<file path="src/rtl/proc_control_pkg.sv">
// Shared definitions for the multicycle processor control path: field widths,
// opcode/step/ALU encodings, the instruction register layout and small decode
// helpers used by the controller.
package proc_control_pkg;

    localparam int BUS_W = 16;  // external data bus width
    localparam int IR_W  = 9;   // instruction width, III_XXX_YYY
    localparam int NREGS = 8;   // general registers R0..R7

    typedef enum logic [2:0] {
        OP_MV   = 3'b000,
        OP_MVI  = 3'b001,
        OP_ADD  = 3'b010,
        OP_SUB  = 3'b011,
        OP_AND  = 3'b100,
        OP_OR   = 3'b101,
        OP_SLT  = 3'b110,
        OP_MVNZ = 3'b111
    } opcode_e;

    // Instruction step counter; T0 doubles as the idle/fetch step.
    typedef enum logic [1:0] {
        T0 = 2'd0,
        T1 = 2'd1,
        T2 = 2'd2,
        T3 = 2'd3
    } step_e;

    typedef enum logic [2:0] {
        ALU_ADD = 3'd0,
        ALU_SUB = 3'd1,
        ALU_AND = 3'd2,
        ALU_OR  = 3'd3,
        ALU_SLT = 3'd4
    } alu_op_e;

    // Instruction register layout: opcode, destination Rx, source Ry.
    typedef struct packed {
        opcode_e    op;
        logic [2:0] rx;
        logic [2:0] ry;
    } instr_t;

    // True for the two-operand ALU instructions that take the T1..T3 path.
    function automatic logic is_alu_op(input opcode_e op);
        return op inside {OP_ADD, OP_SUB, OP_AND, OP_OR, OP_SLT};
    endfunction

    // ALU function selected by an ALU-class opcode (add for anything else).
    function automatic alu_op_e alu_code(input opcode_e op);
        case (op)
            OP_SUB:  return ALU_SUB;
            OP_AND:  return ALU_AND;
            OP_OR:   return ALU_OR;
            OP_SLT:  return ALU_SLT;
            default: return ALU_ADD;
        endcase
    endfunction

endpackage

</file>
<file path="src/rtl/proc_control_if.sv">
// Bundle of the controller's handshake, data-in and control-out signals.
// The slave modport is the controller; the master modport is the datapath
// (or a testbench standing in for it).
interface proc_control_if;
    import proc_control_pkg::*;

    logic             run;      // start request, sampled only in T0
    logic [BUS_W-1:0] din;      // external data bus
    logic             g_nz;     // G register is non-zero
    logic [NREGS-1:0] r_out;    // one-hot register bus select
    logic             din_out;  // din onto bus
    logic             g_out;    // G onto bus
    logic [NREGS-1:0] r_in;     // register write enables
    logic             a_in;     // A register write enable
    logic             g_in;     // G register write enable
    logic [2:0]       alu_op;   // ALU function code
    logic             done;     // last step of an instruction
    logic [IR_W-1:0]  ir_q;     // current instruction register

    modport slave (
        input  run, din, g_nz,
        output r_out, din_out, g_out, r_in, a_in, g_in, alu_op, done, ir_q
    );

    modport master (
        output run, din, g_nz,
        input  r_out, din_out, g_out, r_in, a_in, g_in, alu_op, done, ir_q
    );

endinterface

</file>
<file path="src/rtl/proc_control_dec3to8.sv">
// 3-bit register field to 8-bit one-hot select, forced to zero when disabled.
module dec3to8 (
    input  logic       en,
    input  logic [2:0] sel,
    output logic [7:0] onehot
);

    // One-hot decode of the selected register number.
    always_comb begin
        // NOTE: default every combinational output first so no path leaves it unassigned (which would infer a latch).
        onehot = '0;
        if (en) begin
            onehot[sel] = 1'b1;
        end
    end

endmodule

</file>
<file path="src/rtl/proc_control.sv">
// Control FSM of the 16-bit multicycle processor.
// Fetches a 9-bit instruction from din in T0 and sequences it in T1..T3,
// driving the bus-select enables, register/A/G write enables and ALU op.
// Optional feature macro: PROC_CTRL_MVNZ_EN (opcode 111 = mvnz X,Y; NOP otherwise).
module proc_control
    import proc_control_pkg::*;
(
    input  logic           clock,
    input  logic           reset,
    proc_control_if.slave  bus
);

    step_e            state;
    instr_t           ir;
    logic [NREGS-1:0] x_oh;
    logic [NREGS-1:0] y_oh;
    logic             active;
    logic             unused_bits;

    // Combinational enables; registers only hold step and instruction.
    logic [NREGS-1:0] r_out_c;
    logic             din_out_c;
    logic             g_out_c;
    logic [NREGS-1:0] r_in_c;
    logic             a_in_c;
    logic             g_in_c;
    alu_op_e          alu_op_c;
    logic             done_c;

    // A reset cycle drives no enables, even mid-instruction.
    assign active = ~reset;

    dec3to8 u_dec_x (
        .en     (active),
        .sel    (ir.rx),
        .onehot (x_oh)
    );

    dec3to8 u_dec_y (
        .en     (active),
        .sel    (ir.ry),
        .onehot (y_oh)
    );

    // Step sequencer and instruction fetch; run is only looked at in T0.
    always_ff @(posedge clock) begin
        // NOTE: sequential state is updated with non-blocking assignments so every register sees pre-edge values.
        if (reset) begin
            state <= T0;
            ir    <= '0;
        end else begin
            case (state)
                T0: begin
                    if (bus.run) begin
                        ir    <= instr_t'(bus.din[IR_W-1:0]);
                        state <= T1;
                    end
                end
                T1:      state <= is_alu_op(ir.op) ? T2 : T0;
                T2:      state <= T3;
                T3:      state <= T0;
                default: state <= T0;
            endcase
        end
    end

    // Per-step enable decode from the current step and instruction.
    always_comb begin
        r_out_c   = '0;
        din_out_c = 1'b0;
        g_out_c   = 1'b0;
        r_in_c    = '0;
        a_in_c    = 1'b0;
        g_in_c    = 1'b0;
        alu_op_c  = ALU_ADD;
        done_c    = 1'b0;
        if (active) begin
            case (state)
                T1: begin
                    case (ir.op)
                        OP_MV: begin
                            r_out_c = y_oh;
                            r_in_c  = x_oh;
                            done_c  = 1'b1;
                        end
                        OP_MVI: begin
                            // Immediate word is on din during this step.
                            din_out_c = 1'b1;
                            r_in_c    = x_oh;
                            done_c    = 1'b1;
                        end
                        OP_MVNZ: begin
`ifdef PROC_CTRL_MVNZ_EN
                            // Ry is always put on the bus; the write is conditional.
                            r_out_c = y_oh;
                            if (bus.g_nz) begin
                                r_in_c = x_oh;
                            end
`endif
                            done_c = 1'b1;
                        end
                        default: begin
                            // ALU op: first operand Rx into A.
                            r_out_c = x_oh;
                            a_in_c  = 1'b1;
                        end
                    endcase
                end
                T2: begin
                    // Second operand Ry through the ALU into G.
                    r_out_c  = y_oh;
                    g_in_c   = 1'b1;
                    alu_op_c = alu_code(ir.op);
                end
                T3: begin
                    // Result from G back into Rx.
                    g_out_c  = 1'b1;
                    r_in_c   = x_oh;
                    alu_op_c = alu_code(ir.op);
                    done_c   = 1'b1;
                end
                default: begin
                    // T0: fetch or idle, nothing enabled.
                end
            endcase
        end
    end

    assign bus.r_out   = r_out_c;
    assign bus.din_out = din_out_c;
    assign bus.g_out   = g_out_c;
    assign bus.r_in    = r_in_c;
    assign bus.a_in    = a_in_c;
    assign bus.g_in    = g_in_c;
    assign bus.alu_op  = alu_op_c;
    assign bus.done    = done_c;
    assign bus.ir_q    = ir;

    // Upper din bits never reach the controller; g_nz only matters with mvnz.
`ifdef PROC_CTRL_MVNZ_EN
    assign unused_bits = ^bus.din[BUS_W-1:IR_W];
`else
    assign unused_bits = ^{bus.din[BUS_W-1:IR_W], bus.g_nz};
`endif

endmodule

</file>
<file path="src/flat_wrapper.sv">
// flat-port wrapper written by rule: the top's interface ports become plain ports
module proc_control_flat import proc_control_pkg::*;
  (clock, reset, bus_run, bus_din, bus_g_nz, bus_r_out, bus_din_out, bus_g_out, bus_r_in, bus_a_in, bus_g_in, bus_alu_op, bus_done, bus_ir_q);
  proc_control_if bus_i ();
  input  logic clock;
  input  logic reset;
  input wire logic [$bits(bus_i.run)-1:0] bus_run;
  input wire logic [$bits(bus_i.din)-1:0] bus_din;
  input wire logic [$bits(bus_i.g_nz)-1:0] bus_g_nz;
  output wire logic [$bits(bus_i.r_out)-1:0] bus_r_out;
  output wire logic [$bits(bus_i.din_out)-1:0] bus_din_out;
  output wire logic [$bits(bus_i.g_out)-1:0] bus_g_out;
  output wire logic [$bits(bus_i.r_in)-1:0] bus_r_in;
  output wire logic [$bits(bus_i.a_in)-1:0] bus_a_in;
  output wire logic [$bits(bus_i.g_in)-1:0] bus_g_in;
  output wire logic [$bits(bus_i.alu_op)-1:0] bus_alu_op;
  output wire logic [$bits(bus_i.done)-1:0] bus_done;
  output wire logic [$bits(bus_i.ir_q)-1:0] bus_ir_q;
  assign bus_i.run = bus_run;
  assign bus_i.din = bus_din;
  assign bus_i.g_nz = bus_g_nz;
  assign bus_r_out = bus_i.r_out;
  assign bus_din_out = bus_i.din_out;
  assign bus_g_out = bus_i.g_out;
  assign bus_r_in = bus_i.r_in;
  assign bus_a_in = bus_i.a_in;
  assign bus_g_in = bus_i.g_in;
  assign bus_alu_op = bus_i.alu_op;
  assign bus_done = bus_i.done;
  assign bus_ir_q = bus_i.ir_q;
  proc_control u_core (.clock(clock), .reset(reset), .bus(bus_i));
endmodule
</file>
<file path="config.mk">
export PLATFORM = ihp-sg13g2
export DESIGN_NAME = proc_control_flat
export DESIGN_NICKNAME = d
export VERILOG_FILES = /design/src/rtl/proc_control_pkg.sv /design/src/rtl/proc_control_if.sv /design/src/rtl/proc_control_dec3to8.sv /design/src/rtl/proc_control.sv /design/src/flat_wrapper.sv
export SDC_FILE = /design/constraint.sdc
export NUM_CORES = 1
export LEC_CHECK = 0
export BUFFER_PORTS_ARGS = -buffer_cell sg13g2_buf_2
export CAP_MARGIN = 20
export CORE_UTILIZATION = 49
export DETAILED_ROUTE_END_ITERATION = 10
export HOLD_SLACK_MARGIN = 0.02
export PLACE_DENSITY = 0.79
export SYNTH_ARGS = -nofsm -noshare
export SYNTH_HDL_FRONTEND = slang
export SYNTH_HIERARCHICAL = 1
export SYNTH_SLANG_ARGS = --single-unit
</file>
<file path="constraint.sdc">
create_clock -name clock -period 1.9 [get_ports clock]
set_clock_uncertainty 0.2 [all_clocks]
set_input_delay 0.38 -clock clock [delete_from_list [all_inputs] [get_ports clock]]
set_output_delay 0.38 -clock clock [all_outputs]
set_load 0.005 [all_outputs]
</file>
Word-level counts from Yosys, hierarchy flattened. Index checks and enable logic that the tools add are counted.

Flip-flop bits (word level): 11. Bits of input ports: 20. Output and inout bits: 33. Word-level logic and storage cells: 58.

Magnitude comparators: 4. Equal/unequal tests: 11. Muxes and demuxes: 29. Reductions and logical operators: 10.

Operator list (count): 8-bit case mux with 2 select lines (3); 8-bit two-way mux (3); 1-bit two-way mux (14); 3-bit == test (second input constant) (4); 3-bit case mux with 4 select lines (1); 3-bit by 4-bit less-than comparator with 1-bit output (second input constant) (2); 2-bit case mux with 4 select lines (1); 1-bit demux with 3-bit select (2); 3-bit by 2-bit == test with 1-bit output (second input constant) (2); 3-bit by 1-bit greater-or-equal comparator with 1-bit output (second input constant) (2); 3-bit two-way mux (2); 2-bit OR reduction (3); 5-bit nonzero test (1); 2-bit == test (second input constant) (2); 2-bit two-way mux (2); 3-bit by 1-bit == test with 1-bit output (second input constant) (1); 3-bit logical NOT (1); 3-bit OR reduction (1); 2-bit by 1-bit == test with 1-bit output (second input constant) (1); 1-bit logical AND (2); 2-bit logical NOT (1); 2-bit != test (second input constant) (1); 1-bit case mux with 2 select lines (1); 2-bit AND reduction (1).

Depth between registers and ports, before layout. Gate-level depths: netlist of the first run.

Depth after elaboration: 7. Depth in mapped cells: 7.

By module. Netlist of the first run, hierarchy kept.

Modules (own cells, without submodules): proc_control (instances 1, cells an instance 121, area each 1654.7 µm², seq. area each 538.9 µm²); dec3to8 (instances 2, cells an instance 13, area each 119.8 µm², seq. area each 0.0 µm²).

Least setup slack after synthesis of the first run. Ideal clock, no wire load.

Path type: input port to output port. Start point: input reset. End point: output bus_r_out[1]. Arrival: 1.154 ns. Setup slack: 0.166 ns. Cell stages on the path: 7. Cell sequence: buf_2 -> inv_1 -> nand2_2 -> nor3_1 -> nand3b_1 -> or4_1 -> o21ai_1.

Word-level cells in the longest chain between the ends: 1.

RTL lines: start: declaration (RTL line flat_wrapper.sv:6) `input logic reset;`; 8-bit two-way mux (RTL line proc_control.sv:77) `if (active) begin`; end: declaration (RTL line flat_wrapper.sv:10) `output wire logic [$bits(bus_i.r_out)-1:0] bus_r_out;`.

Every way passes these cells.

Final worst setup path of the first run. Ends and elaborated chain as after synthesis.

==> flow_summary.yaml, run 1 <==
floorplanning:
  nWellTaps: 0
  die_y_um: 97.2
  fp-row-count: 16
  die_w_um: 97.2
  io_pins: 53
  coreArea_mm2: 0.00372
  dieArea_mm2: 0.00944
  start_util_pct: 51.0
logic_synthesis:
  synth_seq_cells: 11
  yosysUniqueCellTypes: 29
  avgSynthCellArea_um2: 12.9
  synth_area_mm2: 0.00189
  ys_seq_area_share_pct: 28.4
  yosys_warnings: 6
  synth.area.top_cells: "dfrbpq_1, o21ai_1, nor2_1"
  syn-instance-count: 147
  yosysTopAreaCellShare_pct: 28.4
  yosysTopAreaCell: "dfrbpq_1"
final_layout:
  layout_commonest_cell: "buf_2"
  fin_cells: 210
  final_area_mm2: 0.00237
  n_antenna_cell: 0
  final_cell_mix: "buf_2, nor2_1, o21ai_1, buf_1"
  areaGrowthSynthToFinish_pct: 25.3
  nets: 231
  drive_gt1_share_pct: 27.6
sta:
  rsz0062_at_grt: "false"
  final.setup.tns_ns: 0
  slew_violations: 0
  fin_crit_sh_pct: 93.7
  slew_headroom_pct: 85.3
  worst_slew_pin_slew_ns: 0.368
  setup_violations: 0
  holdWs_ns: 0.122
  final-hold-violation-count: 0
  timing.fmax_mhz: 562
  fin_crit_ns: 1.78
  drv_fanout: 0
global_routing:
  grt.metal3_usage_pct: 9.18
  grt_use_total_pct: 6.97
  metal2_usage_pct: 20.3
  top_usage_layer: "Metal2"
  grt_max_degree: 9
  metal4_usage_pct: 0
  grt_overflow: 0
  grt_pass1_vias: 1173
  grt_pass1_wl_um: 7390
  antenna_found_initial: 0
clock_tree:
  cts.clk_slew.worst_paths_ns: 0.07
  root_buffer: "buf_2"
  cts_tree: "built"
  cts_resized: 0
  clkLatencyLatePin_ns: 0.17
  cts_buffers: 3
  htreeDepth: 1
  clockBufferDepth: 2
  cts_sinks: 11
setup_path:
  critPathMaxFanout: 5
  cp-startpoint: "reset"
  ff2ff_path_depth: 5
  crit_end: "bus_r_out[1]"
  reg2reg_slack_ns: 0.66
  critPathArrivalTime_ns: 1.20
  path_class: "input pin to primary output"
  end_kind: "primary output"
  worst_r2r_endpoint: "u_core/bus.ir_q[0]"
  worstSetupStartpointType: "input pin"
  reg2reg_from: "u_core/state[1]"
  crit_required_ns: 1.32
drt:
  wl_per_cell_um: 21.3
  drt_iter0_drc: 84
  drtAntennaViolNets: 0
  num_vias: 1193
  viasPerCell: 5.68
  drc: 0
  routed_wl_um: 4460
  firstDrtPassIters: 4
run:
  drv_cap: 0
place:
  gp_congestion: 0.509
  dp_hpwl_um: 3700
  placed_cell_area_mm2: 0.00234
  dp.cells: 206
  io_buffers: 44
power:
  p_leak_nw: 90.3
  ir_drop_v: 0.00268
  p_per_area_mw_per_mm2: 219
outcome:
  status: "completed"
hold_path:
  hold_path.startpoint: "u_core/state[0]"
  whs_path_depth: 1
  hold_path.class: "flop to flop"
critical path, cell delays in order:
cell and delay, ns:
buf_2 0.08, inv_1 0.08, buf_1 0.15, nand2_2 0.09, nor3_1 0.10, nand2_1 0.09
o21ai_1 0.11, buf_2 0.11
where the power goes:
| group | switching [W] | internal [W] |
|---|---|---|
| combinational | 0.0000545 | 0.0000418 |
| sequential | 0.0000137 | 0.000327 |
| clock | 0.0000496 | 0.0000332 |
how the worst min path moves through the flow:
stage,end
after CTS,u_core/state[0]
after global routing,u_core/state[0]
final,u_core/state[0]
after detailed placement,u_core/state[0]
after global placement,u_core/state[0]
after floorplan,u_core/bus.ir_q[0]
cell type report:
class / instances / area [um^2]
multi-input cells: 119 / 1180
fillers: 226 / 1340
clock inverters: 1 / 5.44
inverters: 5 / 27.2
clock buffers: 3 / 27.2
tie cells: 11 / 79.8
repair buffers: 60 / 515
flip-flops and latches: 11 / 539
state kept, by name (all words and copies together), names as in the netlist:
register	cells
u_core/state	2
u_core/bus.ir_q	9
kinds of logic after synthesis:
family,after synthesis,synth area share [%]
AO/OA/AOI/OAI,28,13.8
other,1,0.383
buffers and inverters,16,8.91
XOR/XNOR,1,0.766
AND/OR/NAND/NOR,90,47.7
flip-flops,11,28.4
Yosys cell counts (all sizes together):
cell type,n
nor2b,2
o21ai,17
nand2,13
or2,3
dfrbpq,11
buf,11
inv,5
or4,8
tiehi,1
a21oi,10
nand2b,8
nor4,1
nor3,8
nand3b,8
nor2,19
and2,8
nand3,9
and3,2
xor2,1
a22oi,1
and4,1
layer usage:
| metal | wire length, um | up-vias |
|---|---|---|
| Metal1 | - | 629 |
| Metal2 | 2520 | 527 |
| Metal4 | 150 | 0 |
| Metal5 | 0 | - |
| Metal3 | 1800 | 37 |
what timing repair did:
item                                    4_1_cts  5_1_grt
hold buffers                                  0        0
endpoints found under the setup margin        0        2
setup buffers                                 0        0
per-stage QoR:
step                setup slack (ns)  utilization (%)  total power, W
floorplan                      0.166                -        0.000413
global placement               0.153             63.0        0.000438
detailed placement             0.128             63.0        0.000442
CTS                            0.124             63.9        0.000523
global route                 0.00190             63.9        0.000549
finish                         0.120             63.9        0.000520
No activity file was read; power rests on OpenSTA's default activity.
==> run 2: changes to the inputs <==
--- a/config.mk
+++ b/config.mk
@@ -5,7 +5,7 @@
 export SDC_FILE = /design/constraint.sdc
 export NUM_CORES = 1
 export LEC_CHECK = 0
-export BUFFER_PORTS_ARGS = -buffer_cell sg13g2_buf_2
+export BUFFER_PORTS_ARGS = -buffer_cell sg13g2_buf_4
 export CAP_MARGIN = 20
 export CORE_UTILIZATION = 49
 export DETAILED_ROUTE_END_ITERATION = 10
==> flow_summary.yaml, run 2 (synthesis results as in run 1) <==
global_routing:
  metal2_usage_pct: 19.4
  antenna_found_initial: 0
  grt_overflow: 0
  grt_max_degree: 9
  metal4_usage_pct: 0
  grt_pass1_wl_um: 7270
  grt_pass1_vias: 1209
  top_usage_layer: "Metal2"
  grt.metal3_usage_pct: 9.80
  grt_use_total_pct: 6.97
clock_tree:
  cts_sinks: 11
  cts_tree: "built"
  cts_buffers: 3
  root_buffer: "buf_2"
  cts_resized: 0
  cts_hold_buf: 0
  clockBufferDepth: 2
  postCtsSetupBuffers: 0
  clkLatencyLatePin_ns: 0.17
  cts.clk_slew.worst_paths_ns: 0.07
  htreeDepth: 1
final_layout:
  layout_commonest_cell: "buf_4"
  n_antenna_cell: 0
  nets: 231
  areaGrowthSynthToFinish_pct: 37.9
  drive_gt1_share_pct: 27.6
  largest_reg_flops: 9
  final_cell_mix: "buf_4, nor2_1, o21ai_1, buf_1"
power:
  p_per_area_mw_per_mm2: 204
  p_leak_nw: 86.4
  comb_power_share_pct: 20.2
  finalPower_w: 0.000534
  p_int_w: 0.000413
  p_clk_share_pct: 15.8
  ir_drop_v: 0.00209
  p_seq_share_pct: 64.0
  p_sw_w: 0.000120
  swShare_pct: 22.5
sta:
  fin_crit_ns: 1.79
  final.setup.tns_ns: 0
  rsz0062_at_grt: "false"
  fin_crit_sh_pct: 94.1
  slew_violations: 0
  timing.fmax_mhz: 560
  drv_fanout: 0
  slew_headroom_pct: 86.2
  final-hold-violation-count: 0
  setup_violations: 0
  worst_slew_pin_slew_ns: 0.346
floorplanning:
  dieArea_mm2: 0.00944
  fp-row-count: 16
  io_pins: 53
  die_w_um: 97.2
  nWellTaps: 0
  start_util_pct: 51.0
  die_y_um: 97.2
  coreArea_mm2: 0.00372
place:
  io_buffers: 44
  dp_hpwl_um: 3880
  gp_congestion: 0.508
drt:
  firstDrtPassIters: 4
  wl_metal3_um: 1870
  viasPerCell: 5.78
  wl_metal4_um: 153
  wl_per_cell_um: 21.6
  drt_iter0_drc: 54
  routed_wl_um: 4540
  drc: 0
  wirelength_metal2_um: 2520
  num_vias: 1213
  drtAntennaViolNets: 0
setup_path:
  critPathArrivalTime_ns: 1.21
  critPathMaxFanout: 8
  path_class: "input pin to primary output"
  end_kind: "primary output"
  worstSetupStartpointType: "input pin"
  crit_required_ns: 1.32
  reg2reg_slack_ns: 0.65
run:
  drv_cap: 0
hold_path:
  hold_path.class: "flop to flop"
outcome:
  status: "completed"
[run 2: final cells by class]
type / instances / area [um^2]
clock inverters: 1 / 5.44
fillers: 190 / 1100
clock buffers: 3 / 27.2
multi-input cells: 119 / 1180
repair buffers: 60 / 755
tie cells: 11 / 79.8
flip-flops and latches: 11 / 539
inverters: 5 / 27.2
[run 2: layer usage]
layer / up-vias / share of wire [%]
Metal1: 625 / -
Metal2: 547 / 55
Metal3: 41 / 41
Metal4: 0 / 3.4
Metal5: - / 0
[run 2: power by group through the flow]
stage	logic [W]	clock network, W	registers [W]
2_1_floorplan	0.0000698	0	0.000343
3_3_place_gp	0.000103	0	0.000347
3_5_place_dp	0.000107	0	0.000348
4_1_cts	0.000107	0.0000896	0.000341
5_1_grt	0.000118	0.000101	0.000342
6_report	0.000108	0.0000843	0.000341
[run 2: worst paths after layout]
kind / startpoint / end / cells past startpoint
setup / recovery: reset / bus_r_out[4] / 7
hold / removal: u_core/state[0] / u_core/state[0] / 1
setup reg to reg: u_core/state[1] / u_core/bus.ir_q[2] / 5
hold reg to reg: u_core/state[0] / u_core/state[0] / 1
[run 2: metrics by stage]
stage                     hold WS (ns)  setup WS, ns  utilization (%)  std cells  area [um^2]
after floorplan                  0.121         0.166                -        157         1970
after global placement           0.103         0.153             69.4        206         2580
after detailed placement         0.108         0.117             69.4        206         2580
after CTS                        0.128         0.114             70.3        210         2610
after global routing             0.154       0.00912             70.3        210         2610
final                            0.126         0.113             70.3        210         2610
[run 2: critical path: stages]
cell      delay, ns
buf_4          0.06
buf_1          0.12
buf_1          0.15
nand3b_1       0.13
or4_1          0.18
o21ai_1        0.05
buf_4          0.12
==> run 3: changes to the inputs <==
--- a/config.mk
+++ b/config.mk
@@ -7,10 +7,13 @@
 export LEC_CHECK = 0
 export BUFFER_PORTS_ARGS = -buffer_cell sg13g2_buf_4
 export CAP_MARGIN = 20
-export CORE_UTILIZATION = 49
+export CORE_AREA = 18 18 81 84
+export CTS_BUF_LIST = sg13g2_buf_4 sg13g2_buf_8
 export DETAILED_ROUTE_END_ITERATION = 10
+export DIE_AREA = 0 0 99 102
 export HOLD_SLACK_MARGIN = 0.02
-export PLACE_DENSITY = 0.79
+export PLACE_DENSITY = 0.78
+export SLEW_MARGIN = 10
 export SYNTH_ARGS = -nofsm -noshare
 export SYNTH_HDL_FRONTEND = slang
 export SYNTH_HIERARCHICAL = 1
==> flow_summary.yaml, run 3 (synthesis results as in run 1) <==
drt:
  firstDrtPassIters: 4
  drc: 0
  drt_iter0_drc: 56
  routed_wl_um: 4380
  drtAntennaViolNets: 0
  num_vias: 1156
  wl_per_cell_um: 20.8
  viasPerCell: 5.50
final_layout:
  layout_commonest_cell: "buf_4"
  fin_cells: 210
  final_cell_mix: "buf_4, nor2_1, o21ai_1, buf_1"
  nets: 231
  areaGrowthSynthToFinish_pct: 38.8
  drive_gt1_share_pct: 27.6
  largest_reg_flops: 9
  nFillCells: 218
  n_antenna_cell: 0
global_routing:
  grt_overflow: 0
  top_usage_layer: "Metal2"
  grt_pass1_vias: 1148
  metal4_usage_pct: 0.423
  grt_pass1_wl_um: 7050
  grt.metal3_usage_pct: 7.77
  metal2_usage_pct: 17.9
  antenna_found_initial: 0
  grt_max_degree: 9
  grt_use_total_pct: 6.24
floorplanning:
  fp-row-count: 17
  dieArea_mm2: 0.0101
  io_pins: 53
  nWellTaps: 0
  die_w_um: 99
  die_y_um: 102
  start_util_pct: 47.2
  coreArea_mm2: 0.00401
setup_path:
  end_kind: "primary output"
  path_class: "input pin to primary output"
  crit_required_ns: 1.32
  critPathMaxFanout: 7
  cp_slowest_cell: "or4_1"
  path_cells: "buf_4, inv_1, nand2_2, nor3_1, nand3b_1, or4_1, o21ai_1, buf_4"
  critPathArrivalTime_ns: 1.21
  cpMostUsedCell: "buf_4"
  slowest_delay_ns: 0.17
  worstSetupStartpointType: "input pin"
clock_tree:
  clockBufferDepth: 2
  root_buffer: "buf_4"
  htreeDepth: 1
  clkLatencyLatePin_ns: 0.17
  cts_buffers: 3
  cts_resized: 0
  cts_hold_buf: 0
  cts_sinks: 11
  cts_tree: "built"
  postCtsSetupBuffers: 0
  cts.clk_slew.worst_paths_ns: 0.04
power:
  ir_drop_v: 0.00353
  p_per_area_mw_per_mm2: 213
  p_leak_nw: 103
sta:
  rsz0062_at_grt: "false"
  slew_violations: 0
  fin_crit_sh_pct: 94.0
  final.setup.tns_ns: 0
  final-hold-violation-count: 0
  timing.fmax_mhz: 560
  drv_fanout: 0
  timing.final.ws_setup_ns: 0.113
  holdWs_ns: 0.131
  setup_violations: 0
  fin_crit_ns: 1.79
  worst_slew_pin_slew_ns: 0.328
  slew_headroom_pct: 86.9
place:
  gp_congestion: 0.509
  pre_cts_ws_ns: 0.126
  dp_hpwl_um: 3830
  dp.cells: 206
  io_buffers: 44
run:
  drv_cap: 0
outcome:
  status: "completed"
hold_path:
  hold_path.class: "flop to flop"
==> run 3: cell count changes in the layout (fill, tap and decap cells not counted) <==
cell	before	now
buf_2	3	0
buf_4	44	47
==> run 3: metrics by stage <==
stage	util, %	area [um^2]	power, W
finish	65.6	2630	0.000560
global route	65.6	2630	0.000590
CTS	65.6	2630	0.000565
detailed placement	64.3	2580	0.000455
global placement	64.3	2580	0.000450
floorplan	-	1970	0.000413
==> run 3: report_power, final <==
| group | switching, W | total, W | internal, W |
|---|---|---|---|
| Clock | 0.0000501 | 0.000110 | 0.0000596 |
| Sequential | 0.0000143 | 0.000344 | 0.000329 |
| Combinational | 0.0000538 | 0.000107 | 0.0000531 |
| Total | 0.000118 | 0.000560 | 0.000442 |
==> run 3: cell type report <==
class	count	area, um^2	share of cell area, %
Clock inverter	1	5.44	0.207
Clock buffer	3	43.5	1.66
Multi-Input combinational cell	119	1180	44.9
Sequential cell	11	539	20.5
Tie cell	11	79.8	3.04
Inverter	5	27.2	1.04
Timing Repair Buffer	60	755	28.7
==> run 3: critical path, delay by kind of cell <==
family                 cells  cell delay (ns)
buffers and inverters      3             0.26
and+or+nand+nor            4             0.51
AOI/OAI and AO/OA          1             0.05
==> run 3: final timing paths <==
kind / start / end / slack (ns) / cells past startpoint
setup / recovery: reset / bus_r_out[1] / 0.11 / 8
hold / removal: u_core/state[0] / u_core/state[0] / 0.13 / 1
setup reg to reg: u_core/state[1] / u_core/bus.ir_q[3] / 0.68 / 5
hold reg to reg: u_core/state[0] / u_core/state[0] / 0.13 / 1
==> run 3: metal layers <==
| metal | up-vias | wire (um) |
|---|---|---|
| Metal5 | - | 0 |
| Metal2 | 493 | 2560 |
| Metal1 | 629 | - |
| Metal4 | 0 | 189 |
| Metal3 | 34 | 1630 |
